**src/rtl/instruction_fetch_unit_if.sv**
```systemverilog
// Bus between the fetch unit and its neighbours: the hazard/decode controls,
// the program ROM, and the IF/ID pipeline register outputs.
interface instruction_fetch_unit_if #(
  parameter int DATA_WIDTH = 32
);
  logic                  Stall;
  logic                  Flush;
  logic                  BranchTaken;
  logic [DATA_WIDTH-1:0] BranchTarget;
  logic                  Jump;
  logic [25:0]           JumpTarget;
  logic                  JumpReg;
  logic [DATA_WIDTH-1:0] JumpRegAddr;
  logic [DATA_WIDTH-1:0] InstrAddress;
  logic [DATA_WIDTH-1:0] Instruction;
  logic [DATA_WIDTH-1:0] PC;
  logic [DATA_WIDTH-1:0] IF_ID_Instruction;
  logic [DATA_WIDTH-1:0] IF_ID_PCPlus4;
  logic                  IF_ID_Valid;
  logic                  AddrError;

  // Driven by decode/hazard logic and the ROM.
  modport master (
    output Stall, Flush, BranchTaken, BranchTarget, Jump, JumpTarget,
           JumpReg, JumpRegAddr, Instruction,
    input  InstrAddress, PC, IF_ID_Instruction, IF_ID_PCPlus4,
           IF_ID_Valid, AddrError
  );

  // The fetch unit itself.
  modport slave (
    input  Stall, Flush, BranchTaken, BranchTarget, Jump, JumpTarget,
           JumpReg, JumpRegAddr, Instruction,
    output InstrAddress, PC, IF_ID_Instruction, IF_ID_PCPlus4,
           IF_ID_Valid, AddrError
  );
endinterface

```
**src/rtl/instruction_fetch_unit.sv**
```systemverilog
// MIPS instruction fetch stage: program counter, next-PC selection with
// stall/redirect handling, and the IF/ID pipeline register.
module instruction_fetch_unit #(
  parameter int                    DATA_WIDTH = 32,
  parameter logic [DATA_WIDTH-1:0] RESET_PC   = 32'h0040_0000,
  parameter logic [DATA_WIDTH-1:0] TEXT_BASE  = 32'h0040_0000
) (
  input logic                     clk,
  input logic                     reset,
  instruction_fetch_unit_if.slave bus
);

  logic [DATA_WIDTH-1:0] pc_q, pc_d;
  logic [DATA_WIDTH-1:0] ifIdInstr_q, ifIdInstr_d;
  logic [DATA_WIDTH-1:0] ifIdPcPlus4_q, ifIdPcPlus4_d;
  logic                  ifIdValid_q, ifIdValid_d;
  logic                  addrError_q, addrError_d;

  logic [DATA_WIDTH-1:0] pcPlus4;
  logic [DATA_WIDTH-1:0] jumpAddr;
  logic [DATA_WIDTH-1:0] redirectTarget;
  logic                  redirect;

  assign pcPlus4  = pc_q + DATA_WIDTH'(4);
  // Region bits come from the jump's own PC+4, held in IF/ID, not the fetch PC.
  assign jumpAddr = {ifIdPcPlus4_q[DATA_WIDTH-1:28], bus.JumpTarget, 2'b00};

  always_comb begin
    redirect       = 1'b0;
    redirectTarget = '0;
    if (bus.JumpReg) begin
      redirect       = 1'b1;
      redirectTarget = bus.JumpRegAddr;
    end else if (bus.Jump) begin
      redirect       = 1'b1;
      redirectTarget = jumpAddr;
    end else if (bus.BranchTaken) begin
      redirect       = 1'b1;
      redirectTarget = bus.BranchTarget;
    end
  end

  always_comb begin
    pc_d          = pcPlus4;
    addrError_d   = addrError_q;
    ifIdInstr_d   = bus.Instruction;
    ifIdPcPlus4_d = pcPlus4;
    ifIdValid_d   = 1'b1;

    if (redirect) begin
      pc_d        = {redirectTarget[DATA_WIDTH-1:2], 2'b00};
      addrError_d = addrError_q | (|redirectTarget[1:0]);
    end else if (bus.Stall) begin
      pc_d = pc_q;
    end

    // A flush inserts a NOP bubble even when the pipe is stalled.
    if (bus.Flush) begin
      ifIdInstr_d   = '0;
      ifIdPcPlus4_d = '0;
      ifIdValid_d   = 1'b0;
    end else if (bus.Stall) begin
      ifIdInstr_d   = ifIdInstr_q;
      ifIdPcPlus4_d = ifIdPcPlus4_q;
      ifIdValid_d   = ifIdValid_q;
    end
  end

  always_ff @(posedge clk) begin
    if (reset) begin
      pc_q          <= RESET_PC;
      ifIdInstr_q   <= '0;
      ifIdPcPlus4_q <= '0;
      ifIdValid_q   <= 1'b0;
      addrError_q   <= 1'b0;
    end else begin
      pc_q          <= pc_d;
      ifIdInstr_q   <= ifIdInstr_d;
      ifIdPcPlus4_q <= ifIdPcPlus4_d;
      ifIdValid_q   <= ifIdValid_d;
      addrError_q   <= addrError_d;
    end
  end

  assign bus.InstrAddress      = pc_q - TEXT_BASE;
  assign bus.PC                = pc_q;
  assign bus.IF_ID_Instruction = ifIdInstr_q;
  assign bus.IF_ID_PCPlus4     = ifIdPcPlus4_q;
  assign bus.IF_ID_Valid       = ifIdValid_q;
  assign bus.AddrError         = addrError_q;

endmodule

```
**src/flat_wrapper.sv**
```systemverilog
// flat-port wrapper written by rule: the top's interface ports become plain ports
module instruction_fetch_unit_flat 
#(
  parameter int                    DATA_WIDTH = 32,
  parameter logic [DATA_WIDTH-1:0] RESET_PC   = 32'h0040_0000,
  parameter logic [DATA_WIDTH-1:0] TEXT_BASE  = 32'h0040_0000
)
  (clk, reset, bus_Stall, bus_Flush, bus_BranchTaken, bus_BranchTarget, bus_Jump, bus_JumpTarget, bus_JumpReg, bus_JumpRegAddr, bus_Instruction, bus_InstrAddress, bus_PC, bus_IF_ID_Instruction, bus_IF_ID_PCPlus4, bus_IF_ID_Valid, bus_AddrError);
  instruction_fetch_unit_if #(.DATA_WIDTH(DATA_WIDTH)) bus_i ();
  input logic clk;
  input logic reset;
  input wire logic [$bits(bus_i.Stall)-1:0] bus_Stall;
  input wire logic [$bits(bus_i.Flush)-1:0] bus_Flush;
  input wire logic [$bits(bus_i.BranchTaken)-1:0] bus_BranchTaken;
  input wire logic [$bits(bus_i.BranchTarget)-1:0] bus_BranchTarget;
  input wire logic [$bits(bus_i.Jump)-1:0] bus_Jump;
  input wire logic [$bits(bus_i.JumpTarget)-1:0] bus_JumpTarget;
  input wire logic [$bits(bus_i.JumpReg)-1:0] bus_JumpReg;
  input wire logic [$bits(bus_i.JumpRegAddr)-1:0] bus_JumpRegAddr;
  input wire logic [$bits(bus_i.Instruction)-1:0] bus_Instruction;
  output wire logic [$bits(bus_i.InstrAddress)-1:0] bus_InstrAddress;
  output wire logic [$bits(bus_i.PC)-1:0] bus_PC;
  output wire logic [$bits(bus_i.IF_ID_Instruction)-1:0] bus_IF_ID_Instruction;
  output wire logic [$bits(bus_i.IF_ID_PCPlus4)-1:0] bus_IF_ID_PCPlus4;
  output wire logic [$bits(bus_i.IF_ID_Valid)-1:0] bus_IF_ID_Valid;
  output wire logic [$bits(bus_i.AddrError)-1:0] bus_AddrError;
  assign bus_i.Stall = bus_Stall;
  assign bus_i.Flush = bus_Flush;
  assign bus_i.BranchTaken = bus_BranchTaken;
  assign bus_i.BranchTarget = bus_BranchTarget;
  assign bus_i.Jump = bus_Jump;
  assign bus_i.JumpTarget = bus_JumpTarget;
  assign bus_i.JumpReg = bus_JumpReg;
  assign bus_i.JumpRegAddr = bus_JumpRegAddr;
  assign bus_i.Instruction = bus_Instruction;
  assign bus_InstrAddress = bus_i.InstrAddress;
  assign bus_PC = bus_i.PC;
  assign bus_IF_ID_Instruction = bus_i.IF_ID_Instruction;
  assign bus_IF_ID_PCPlus4 = bus_i.IF_ID_PCPlus4;
  assign bus_IF_ID_Valid = bus_i.IF_ID_Valid;
  assign bus_AddrError = bus_i.AddrError;
  instruction_fetch_unit #(.DATA_WIDTH(DATA_WIDTH), .RESET_PC(RESET_PC), .TEXT_BASE(TEXT_BASE)) u_core (.clk(clk), .reset(reset), .bus(bus_i));
endmodule
```
**config.mk**
```make
export PLATFORM = asap7
export DESIGN_NAME = instruction_fetch_unit_flat
export DESIGN_NICKNAME = d
export VERILOG_FILES = /design/src/rtl/instruction_fetch_unit_if.sv /design/src/rtl/instruction_fetch_unit.sv /design/src/flat_wrapper.sv
export SDC_FILE = /design/constraint.sdc
export NUM_CORES = 1
export LEC_CHECK = 0
export ABC_AREA = 1
export BUFFER_PORTS_ARGS = -buffer_cell BUFx2_ASAP7_75t_R
export CAP_MARGIN = 30
export CELL_PAD_IN_SITES_DETAIL_PLACEMENT = 1
export CELL_PAD_IN_SITES_GLOBAL_PLACEMENT = 1
export CORE_MARGIN = 2
export CORE_UTILIZATION = 35
export CORNER = BC
export CTS_BUF_LIST = BUFx8_ASAP7_75t_R
export DETAILED_ROUTE_END_ITERATION = 12
export PLACE_DENSITY_LB_ADDON = 0.1
export SYNTH_ARGS = -nofsm -noshare
export SYNTH_HDL_FRONTEND = slang
export SYNTH_SLANG_ARGS = --single-unit
```
**constraint.sdc**
```tcl
# times in ps, capacitances in fF
create_clock -name clk -period 210 [get_ports clk]
set_input_delay 42 -clock clk [delete_from_list [all_inputs] [get_ports clk]]
set_output_delay 42 -clock clk [all_outputs]
set_load 5 [all_outputs]
```
# --- After elaboration in Yosys (flattened, before gate mapping) ---
# Cells that the tools add are included.
totals:
  out_inout_bits: 130
  mem_bits_ro: 0
  memories: 0
  reg_bits: 98
  ramBits: 0
  latch_bits: 0
  wordCells: 21
  in_bits: 129
op_classes:
  reduce_logical: 3
  shifts: 0
  div_mod_pow: 0
  n_addsub: 2
  bitwise_logic: 1
  order_cmp: 0
  multipliers: 0
  eq_ne: 1
  muxes: 8
op_table:
  columns: ["cell", "count"]
  rows:
  - ["32-bit two-way mux", 5]
  - ["32-bit by 3-bit adder with 32-bit output (second input constant)", 1]
  - ["32-bit by 23-bit subtractor with 32-bit output (second input constant)", 1]
  - ["2-bit OR reduction", 3]
  - ["1-bit two-way mux", 3]
  - ["2-bit by 1-bit inequality test with 1-bit output (second input constant)", 1]
  - ["1-bit OR", 1]

# --- Logic depth before layout (Yosys ltp) ---
# Gate-level depths: netlist of run 1.
logic_depth:
  ltp_word: 5
  mapped_depth: 10
  depth_no_buf: 9

# --- Least setup slack after synthesis of run 1 ---
# No wires, ideal clock.
synth_timing:
  kind: "register to output"
  from: "register u_core.pc_q[22], in the netlist u_core.bus.PC[22]"
  to: "output port bus_InstrAddress[31]"
  slack_ps: -37.4
  stages_incl_launch_ff: 11
  t_arrival_ps: 205.4
  cell_sequence: "DFFHQNx1 -> BUFx3 -> NAND2x2 -> NOR2x2 -> NAND2x2 -> NOR2x2 -> NAND2x2 -> NOR2x2 -> NAND2x2 -> NOR2x1 -> XOR2x2"
synth_between:
  elab_chain_len: 1
synth_lines:
  columns: ["item", "line", "text"]
  rows:
  - ["start, declared", "instruction_fetch_unit.sv:13", "logic [DATA_WIDTH-1:0] pc_q, pc_d;"]
  - ["start signal, assigned", "instruction_fetch_unit.sv:77", "pc_q <= pc_d;"]
  - ["32-bit by 23-bit subtractor with 32-bit output", "instruction_fetch_unit.sv:85", "assign bus.InstrAddress = pc_q - TEXT_BASE;"]
  - ["end, declared", "flat_wrapper.sv:21", "output wire logic [$bits(bus_i.InstrAddress)-1:0] bus_InstrAddress;"]
# Every way passes these cells.

# --- Final worst setup path of run 1 ---
layout_timing:
  from: "register u_core.pc_q[23], in the netlist u_core.bus.PC[23]"
  to: "output port bus_InstrAddress[31]"
# Same word-level chain as after synthesis.

==> flow_summary_export.csv, run 1 <==
group,metric,value,unit
status,status,"finished, violations left",
status,violations,"setup timing",
cts,clockBufferDepth,2,
routing,drt_iter0_drc,118,
global_route,grt_pass1_wl,4110,um
cells_and_area,final_area,112,sq um
timing,tightest_slew,88.7,ps
timing,max_freq,3780,MHz
worst_setup_path,cp_max_fo,2,
routing,vias_per_cell,6.58,
timing,maxSlewHeadroom,72.3,%
cts,cts_root_buf,"BUFx8",
yosys,ys.flop_type,"DFFHQNx1",
die,die_h,19.9,um
worst_setup_path,cpMostUsedCell,"NAND2x2",
routing,wl_m3,1180,um
die,fp.dieW,19.9,um
die,core,248,sq um
placed_design,dpl_cell_area,109,sq um
placed_design,dp_cells,1089,
worst_setup_path,cpMaxStageDelayCell,"DFFHQNx1",
worst_setup_path,critical_path_class,"reg2out",
worst_setup_path,start_kind,"flip-flop",
timing,period_needed,264,ps
timing,hold_ws,14.5,ps
die,io-pin-count,259,
run,cap_violations,0,
timing,fin_crit_sh,126,%
yosys,ys_types,29,
timing,slew_violations,0,
placed_design,dp_hpwl,2290,um
cells_and_area,n_antenna_cell,0,
yosys,yosys_warnings,1,
die,die-area,396,sq um
routing,drt_first_pass_iters,3,
global_route,grt_use_total,8.38,%
yosys,synth_area_leaders,"DFFHQNx1, OA21x2, NAND2x1",
routing,num_vias,7267,
cells_and_area,layoutNonFillerInstCount,1104,
cells_and_area,area_growth,26.6,%
routing,ant_nets,0,
global_route,first_global_vias,7044,
global_route,grt.overflow.total,0,
timing,rsz0062_at_grt,"true",
routing,wl_m2,1130,um
yosys,ys_seq_area_share,31.0,%
cts,clkTransAtPathRegs,15,ps
min_path,hold_path_class,"in2reg",
cells_and_area,multiInputGateArea,50.6,sq um
yosys,syn_inst,744,
cts,cts_sinks,94,
worst_setup_path,slowest_delay,44,ps
power,p_leak,67.6,nW
timing,finClkSkew,3.17,ps
timing,timing.final.ws_setup,-54.5,ps
routing,wl,2800,um
timing,setup_violations,6,
yosys,synth_seq_cells,94,
yosys,synth_area_leader_cell,"DFFHQNx1",
yosys,netlist_area,88.4,sq um
yosys,yosysMostFrequentCell,"INVx1",
placed_design,gp_congestion,0.566,
cts,tritoncts,"done",
power,ir_drop,0.00510,V
cts,worstSkewPairLatency,43,ps
yosys,synthTopCellsByCount,"INVx1, DFFHQNx1, OA21x2, NAND2x1",
cells_and_area,nets,1113,
yosys,avgSynthCellArea,0.119,sq um
routing,route.m4.wl,282,um
routing,routedWlPerCell,2.53,um
cells_and_area,fill_cells,1735,
worst_setup_path,critical_path_required,168,ps
timing,hold_viol_final,0,
cells_and_area,regArea,27.4,sq um
cells_and_area,drive_gt1_share,48.7,%
yosys,synthArstFlopShare,0,%
global_route,grt_max_degree,40,
cts,cts_buffers,9,
worst_setup_path,endpoint_kind,"primary output",
power,power.density,15700,mW/mm^2
die,initial_core_util,35.7,%
routing,drc,0,
die,num_rows,58,
yosys,synth_top_cell_area_share,31.0,%
placed_design,portBuffers,252,
cts,holdBufCountCts,0,
worst_setup_path,cp.arrival,222,ps
worst_setup_path,cp_cell_sequence,"NAND2x2 > NOR2x2 > NAND2x2 > NOR2x2 > NAND2x2 > NOR2x2 > NAND2x2 > NOR2x1 > XOR2x2 > BUFx6f",
cts,cts_htree_levels,3,
==> through the flow <==
step	power, mW	util [%]	TNS [ps]	setup slack, ps
after detailed placement	1.29	44.0	-22.2	-13.1
after floorplan	1.13	-	-66.0	-32.5
after CTS	1.77	45.1	-227	-56.2
after global routing	1.81	45.1	-272	-65.5
final	1.76	45.1	-213	-54.5
after global placement	1.28	44.0	-19.6	-12.5
==> cells in the final DEF, fill, tap and decap left out, types with 2 or more instances in the layout <==
master and count:
BUFx8 10, OR2x2 21, AOI22x1 16, INVx1 103
AND2x4 2, BUFx3 36, NOR2x1 63, AO22x1 7
TIELOx1 6, AND2x2 22, AND3x1 11, XOR2x2 9
INVx6 2, OAI21x1 17, AO21x1 21, OA211x2 2
BUFx2 245, DFFHQNx1 93, NAND3x1 20, AOI21x1 50
NAND2x1 72, NAND2x2 10, OA21x2 89, INVx2 10
BUFx6f 14, AO221x1 18, OAI22x1 2, NOR2x2 7
AOI221x1 6
==> per-layer routing <==
layer	part of all wire, %	global-route usage (%)
M7	0	0
M6	0	0
M2	41	18.5
M5	7.3	3.55
M4	10	3.99
M3	42	15.2
==> logic make-up after synthesis <==
| family | share of synthesized area [%] |
|---|---|
| flops | 31.0 |
| other cells | 0.0495 |
| xor+xnor | 1.63 |
| simple gates | 25.5 |
| buf+inv | 11.8 |
| compound gates | 30.0 |
==> state kept, by name, indices dropped and copies added, names as in the netlist <==
register and cells:
u_core.bus.IF_ID_PCPlus4 30, u_core.bus.AddrError 1, u_core.bus.IF_ID_Instruction 32, u_core.bus.IF_ID_Valid 1, u_core.bus.PC 30
==> worst max-delay path, delay by kind of cell (launching register included) <==
family / cells / cell delay [ps]
flops: 1 / 44
xor+xnor: 1 / 27
simple gates: 8 / 94
buf+inv: 1 / 14
==> final timing paths <==
| kind | startpoint | to | slack (ps) | cells after the start |
|---|---|---|---|---|
| hold reg to reg | u_core.bus.AddrError | u_core.bus.AddrError | 37 | 1 |
| hold / removal | bus_JumpRegAddr[31] | u_core.bus.PC[31] | 15 | 3 |
| setup / recovery | u_core.bus.PC[23] | bus_InstrAddress[31] | -54 | 10 |
| setup reg to reg | u_core.bus.PC[5] | u_core.bus.PC[27] | 8 | 9 |
==> power by group <==
part | switching [mW] | total, mW | internal, mW
combinational | 0.304 | 0.531 | 0.228
sequential | 0.0272 | 0.739 | 0.712
clock | 0.259 | 0.489 | 0.230
total | 0.590 | 1.76 | 1.17
==> final cells by class <==
class / instances / share of cell area [%]
Multi-Input combinational cell: 467 / 45.2
Sequential cell: 94 / 24.5
Timing Repair Buffer: 295 / 20.6
Inverter: 111 / 4.45
Tap cell: 116 / 3.02
Clock buffer: 10 / 1.56
Clock inverter: 5 / 0.378
Tie cell: 6 / 0.235
==> timing repair <==
action | CTS | global route
endpoints found under the hold margin | 0 | 0
pin swaps | 2 | 1
setup buffers | 1 | 1
setup endpoints to repair | 8 | 8
gates cloned | 0 | 0
gates resized for setup | 22 | 1
(Power assumes the default switching activity.)
==> inputs of run 2 (changes only) <==
Settings changed: CELL_PAD_IN_SITES_DETAIL_PLACEMENT 1 to unset, CELL_PAD_IN_SITES_GLOBAL_PLACEMENT 1 to unset, CORE_UTILIZATION 35 to 39, PLACE_DENSITY set to 0.69, PLACE_DENSITY_LB_ADDON 0.1 to unset.
==> run 2 against run 1 <==
Effect of this change: the run still ends with setup timing unresolved; sequential share of layout area hardly changed; routed wire length is 10% lower; critical endpoint unchanged; cell area hardly changed; clock power is 6.5% higher; clock skew is 0.31 ps lower; register-to-register slack hardly changed; die area is 8.2% lower; largest cell class unchanged; critical path depth stayed put.
==> flow_summary_export.csv, run 2 (synthesis results as in run 1) <==
group,metric,value,unit
timing,timing.final.ws_setup,-61.9,ps
global_route,grt_max_degree,51,
worst_setup_path,r2r-start,"u_core.bus.PC[5]",
timing,max_freq,3680,MHz
cells_and_area,mostFrequentLayoutCells,"BUFx2, INVx1, DFFHQNx1, OA21x2, NAND2x1",
worst_setup_path,crit_cells,10,
power,p_leak,67.6,nW
cts,cts_sinks,94,
placed_design,dp_cells,1076,
cts,clockBufferDepth,2,
die,initial_core_util,39.8,%
status,status,"finished, violations left",
die,fp.dieW,19.1,um
die,die-area,363,sq um
worst_setup_path,cp.arrival,230,ps
placed_design,dp_hpwl,2070,um
timing,maxSlewHeadroom,57.2,%
status,violations,"setup timing",
worst_setup_path,slowest_delay,47,ps
timing,tightest_slew,137,ps
cells_and_area,drive_gt1_share,48.5,%
cts,holdBufCountCts,0,
placed_design,gp_congestion,0.595,
cells_and_area,final_common_cell,"BUFx2",
run,cap_violations,0,
routing,vias_per_cell,6.53,
timing,finClkSkew,2.87,ps
die,num_rows,55,
die,core,222,sq um
timing,setup_violations,7,
cells_and_area,area_growth,26.5,%
cts,clkTransAtPathRegs,15,ps
timing,period_needed,272,ps
routing,wl,2520,um
routing,ant_nets,0,
worst_setup_path,r2r_slack,7,ps
placed_design,portBuffers,252,
timing,slew_violations,0,
cts,tritoncts,"done",
cells_and_area,largest_reg_flops,32,
worst_setup_path,start_kind,"flip-flop",
worst_setup_path,critical_path_class,"reg2out",
cts,worstSkewPairLatency,42,ps
worst_setup_path,cpMaxStageDelayCell,"DFFHQNx2",
worst_setup_path,cpMostUsedCell,"NAND2x2",
worst_setup_path,r2r_cells,9,
power,ir_drop,0.00418,V
cells_and_area,nets,1109,
cells_and_area,n_antenna_cell,0,
routing,drc,0,
cts,cts_htree_levels,3,
worst_setup_path,cp-endpoint,"bus_InstrAddress[31]",
cts,cts_root_buf,"BUFx8",
worst_setup_path,critical_path_required,168,ps
timing,hold_viol_final,0,
cts,cts_buffers,9,
cells_and_area,layoutNonFillerInstCount,1095,
routing,drt_first_pass_iters,3,
routing,routedWlPerCell,2.30,um
worst_setup_path,endpoint_kind,"primary output",
die,die_h,19.1,um
global_route,grt_use_total,8.14,%
worst_setup_path,cp_max_fo,2,
timing,fin_crit_sh,129,%
worst_setup_path,crit_buf_inv,1,
die,io-pin-count,259,
global_route,first_global_vias,6562,
routing,num_vias,7145,
placed_design,dpl_cell_area,108,sq um
timing,rsz0062_at_grt,"true",
worst_setup_path,r2r-end,"u_core.bus.PC[19]",
global_route,grt_pass1_wl,3760,um
worst_setup_path,critPathTopFamily,"simple AND/OR/NAND/NOR gates",
min_path,hold_path_class,"in2reg",
timing,final.setup.tns,-253,ps
worst_setup_path,cp_cell_sequence,"NAND2x2 > NOR2x2 > NAND2x2 > NOR2x2 > NAND2x2 > NOR2x2 > NAND2x2 > NOR2x1 > XOR2x2 > BUFx6f",
min_path,holdPathStages,3,
power,power.density,16000,mW/mm^2
routing,drt_iter0_drc,126,
worst_setup_path,critPathLaunch,"u_core.bus.PC[22]",
global_route,grt.overflow.total,0,
cells_and_area,final_area,112,sq um
==> run 2: worst min-delay path, cell delays in order <==
cell	delay (ps)
BUFx2	11
OAI21x1	9
AOI21x1	6
==> run 2: worst min-delay path by stage <==
stage | from | slack, ps | to
global route | bus_JumpRegAddr[31] | 13 | u_core.bus.PC[31]
finish | bus_JumpRegAddr[31] | 14 | u_core.bus.PC[31]
floorplan | u_core.bus.AddrError | 35 | u_core.bus.AddrError
global placement | u_core.bus.AddrError | 36 | u_core.bus.AddrError
detailed placement | u_core.bus.AddrError | 36 | u_core.bus.AddrError
CTS | bus_JumpRegAddr[31] | 13 | u_core.bus.PC[31]
==> run 2: cell type report <==
| class | instances | area (sq um) |
|---|---|---|
| tie cells | 6 | 0.262 |
| fillers | 1204 | 110 |
| clock buffers | 11 | 1.92 |
| flip-flops and latches | 94 | 27.4 |
| clock inverters | 5 | 0.714 |
| well taps | 110 | 3.21 |
| inverters | 111 | 4.97 |
| repair buffers | 291 | 22.7 |
| multi-input cells | 467 | 50.6 |
==> run 2: power by group <==
part           switching [mW]  internal, mW
Sequential             0.0281         0.712
Combinational           0.299         0.228
Clock                   0.266         0.256
==> run 2: layer usage <==
layer / global-route usage, % / routed length, um / up-vias
M1: - / - / 2855
M2: 18.3 / 989 / 3659
M3: 14.2 / 1040 / 498
M4: 5.09 / 366 / 131
M5: 2.69 / 121 / 2
M6: 0 / 0 / 0
M7: 0 / 0 / -
==> run 2: timing repair <==
action	CTS	global route
resized for setup	23	1
setup buffers	2	3
gates cloned	0	0
endpoints found under the setup margin	8	9
pin swaps	6	6
==> run 2: metrics by stage <==
| stage | power [mW] | hold WS, ps | worst slack [ps] | util, % |
|---|---|---|---|---|
| 6_report | 1.79 | 13.6 | -61.9 | 50.3 |
| 5_1_grt | 1.84 | 12.8 | -70.1 | 50.3 |
| 4_1_cts | 1.80 | 12.6 | -63.6 | 50.3 |
| 2_1_floorplan | 1.13 | 35.3 | -32.5 | - |
| 3_3_place_gp | 1.28 | 36.3 | -17.7 | 48.7 |
| 3_5_place_dp | 1.28 | 36.5 | -19.2 | 48.7 |
==> inputs of run 3 (changes only) <==
Settings changed: CORE_UTILIZATION 39 to 56, PLACE_DENSITY 0.69 to 0.89.
Clock period 210 ps to 346 ps, I/O delays scaled along.
==> run 3 against run 2 <==
Effect of this change: the run now ends clean; setup slack better by 79 ps; sequential power fell by 39%; clock power fell by 45%; final cell count is 4.2% lower; critical path type unchanged; largest cell class unchanged; largest power group unchanged.
==> flow_summary_export.csv, run 3 (synthesis results as in run 1) <==
group,metric,value,unit
worst_setup_path,critical_path_class,"reg2out",
placed_design,post-place-ws,64.7,ps
cts,cts_sinks,94,
timing,slew_violations,0,
power,power,1.04,mW
worst_setup_path,cp.arrival,260,ps
global_route,use_m2,22.0,%
timing,tightest_slew,127,ps
routing,drt_first_pass_iters,5,
timing,timing.final.ws_setup,16.6,ps
cells_and_area,fill_cells,836,
global_route,busiest_layer,"M2",
global_route,grt_max_degree,34,
cts,cts_buffers,9,
worst_setup_path,cp_max_fo,6,
timing,final.setup.tns,0,ps
placed_design,dp_hpwl,1970,um
timing,max_freq,3040,MHz
cts,cts_root_buf,"BUFx8",
worst_setup_path,start_kind,"flip-flop",
cts,clkTransAtPathRegs,15,ps
cts,worstSkewPairLatency,43,ps
placed_design,portBuffers,252,
placed_design,gp_congestion,0.605,
timing,maxSlewHeadroom,60.4,%
worst_setup_path,r2r-end,"u_core.bus.IF_ID_PCPlus4[28]",
worst_setup_path,cp-endpoint,"bus_InstrAddress[31]",
status,status,"finished, final reports clean",
timing,finClkSkew,2.98,ps
cts,cts_setup_buffers,0,
min_path,hold_path_class,"reg2reg",
timing,hold_viol_final,0,
placed_design,dp_cells,1033,
cells_and_area,regArea,27.4,sq um
worst_setup_path,cp_cell_sequence,"NAND2x2 > NOR2x2 > NAND2x2 > NOR2x2 > NAND2x2 > NOR2x2 > NAND2x2 > NOR2x1 > XOR2x2 > BUFx2",
die,die_h,16.6,um
cells_and_area,n_antenna_cell,0,
cells_and_area,largest_reg_flops,32,
worst_setup_path,cpMaxStageDelayCell,"DFFHQNx1",
global_route,grtUsagem4,6.67,%
routing,wl,2400,um
cells_and_area,layoutNonFillerInstCount,1049,
global_route,grt_pass1_wl,3620,um
cts,cts_resized,0,
worst_setup_path,r2r-start,"u_core.bus.PC[2]",
global_route,grt.overflow.total,0,
routing,drt_iter0_drc,151,
worst_setup_path,cpMostUsedCell,"NAND2x2",
timing,period_needed,329,ps
die,die-area,274,sq um
cells_and_area,drive_gt1_share,46.7,%
global_route,grt_use_m3,17.8,%
cells_and_area,area_growth,21.9,%
worst_setup_path,critPathLaunch,"u_core.bus.PC[22]",
cts,clockBufferDepth,2,
worst_setup_path,r2r_slack,130,ps
die,num_rows,45,
die,core,152,sq um
worst_setup_path,endpoint_kind,"primary output",
power,power.density,9640,mW/mm^2
power,p_leak,63.6,nW
worst_setup_path,r2r_cells,7,
worst_setup_path,critical_path_required,277,ps
die,initial_core_util,58.3,%
cells_and_area,multiInputGateArea,50.5,sq um
global_route,first_global_vias,6639,
power,ir_drop,0.00341,V
routing,routedWlPerCell,2.29,um
cells_and_area,nets,1083,
routing,ant_nets,0,
die,fp.dieW,16.6,um
timing,fin_crit_sh,95.2,%
cells_and_area,mostFrequentLayoutCells,"BUFx2, INVx1, DFFHQNx1, OA21x2, NAND2x1",
routing,num_vias,7340,
timing,rsz0062_at_grt,"false",
run,cap_violations,0,
die,io-pin-count,259,
worst_setup_path,slowest_delay,58,ps
global_route,grt_use_total,10.3,%
routing,vias_per_cell,7.00,
timing,setup_violations,0,
cells_and_area,final_common_cell,"BUFx2",
cts,cts_htree_levels,3,
routing,drc,0,
cts,holdBufCountCts,0,
cts,tritoncts,"done",
[run 3: power breakdown]
group | switching (mW) | internal, mW | leakage, nW | total, mW
Clock | 0.158 | 0.131 | 1.81 | 0.289
Sequential | 0.0219 | 0.432 | 15.2 | 0.454
Combinational | 0.173 | 0.123 | 46.6 | 0.297
[run 3: per-layer routing]
layer	vias up	wire, um
M7	-	0
M6	0	0
M5	0	129
M4	126	435
M3	665	1010
M2	3746	833
M1	2803	-
[run 3: critical path, delay by kind of cell (launching register included)]
family,cells,cell delay [ps]
buf+inv,1,19
simple gates,8,112
xor+xnor,1,25
flops,1,58
[run 3: worst min path at each step]
stage | endpoint | slack [ps] | from | depth (start not counted)
2_1_floorplan | u_core.bus.AddrError | 35 | u_core.bus.AddrError | 1
3_3_place_gp | u_core.bus.AddrError | 36 | u_core.bus.AddrError | 1
3_5_place_dp | u_core.bus.AddrError | 36 | u_core.bus.AddrError | 1
4_1_cts | u_core.bus.AddrError | 37 | u_core.bus.AddrError | 1
5_1_grt | u_core.bus.AddrError | 37 | u_core.bus.AddrError | 1
6_report | u_core.bus.AddrError | 36 | u_core.bus.AddrError | 1
[run 3: layout make-up]
type,count,share of cell area [%]
clock buffers,9,1.46
inverters,111,4.60
clock inverters,7,0.758
repair buffers,265,18.2
well taps,90,2.44
flip-flops and latches,94,25.4
tie cells,6,0.244
multi-input cells,467,46.9
[run 3: per-stage QoR]
| stage | hold WS [ps] | area, sq um | util [%] |
|---|---|---|---|
| after floorplan | 35.3 | 88.6 | - |
| after global routing | 37.4 | 108 | 71.1 |
| after global placement | 36.1 | 105 | 69.5 |
| after detailed placement | 36.4 | 105 | 69.5 |
| after CTS | 36.6 | 108 | 71.1 |
| final | 36.3 | 108 | 71.1 |
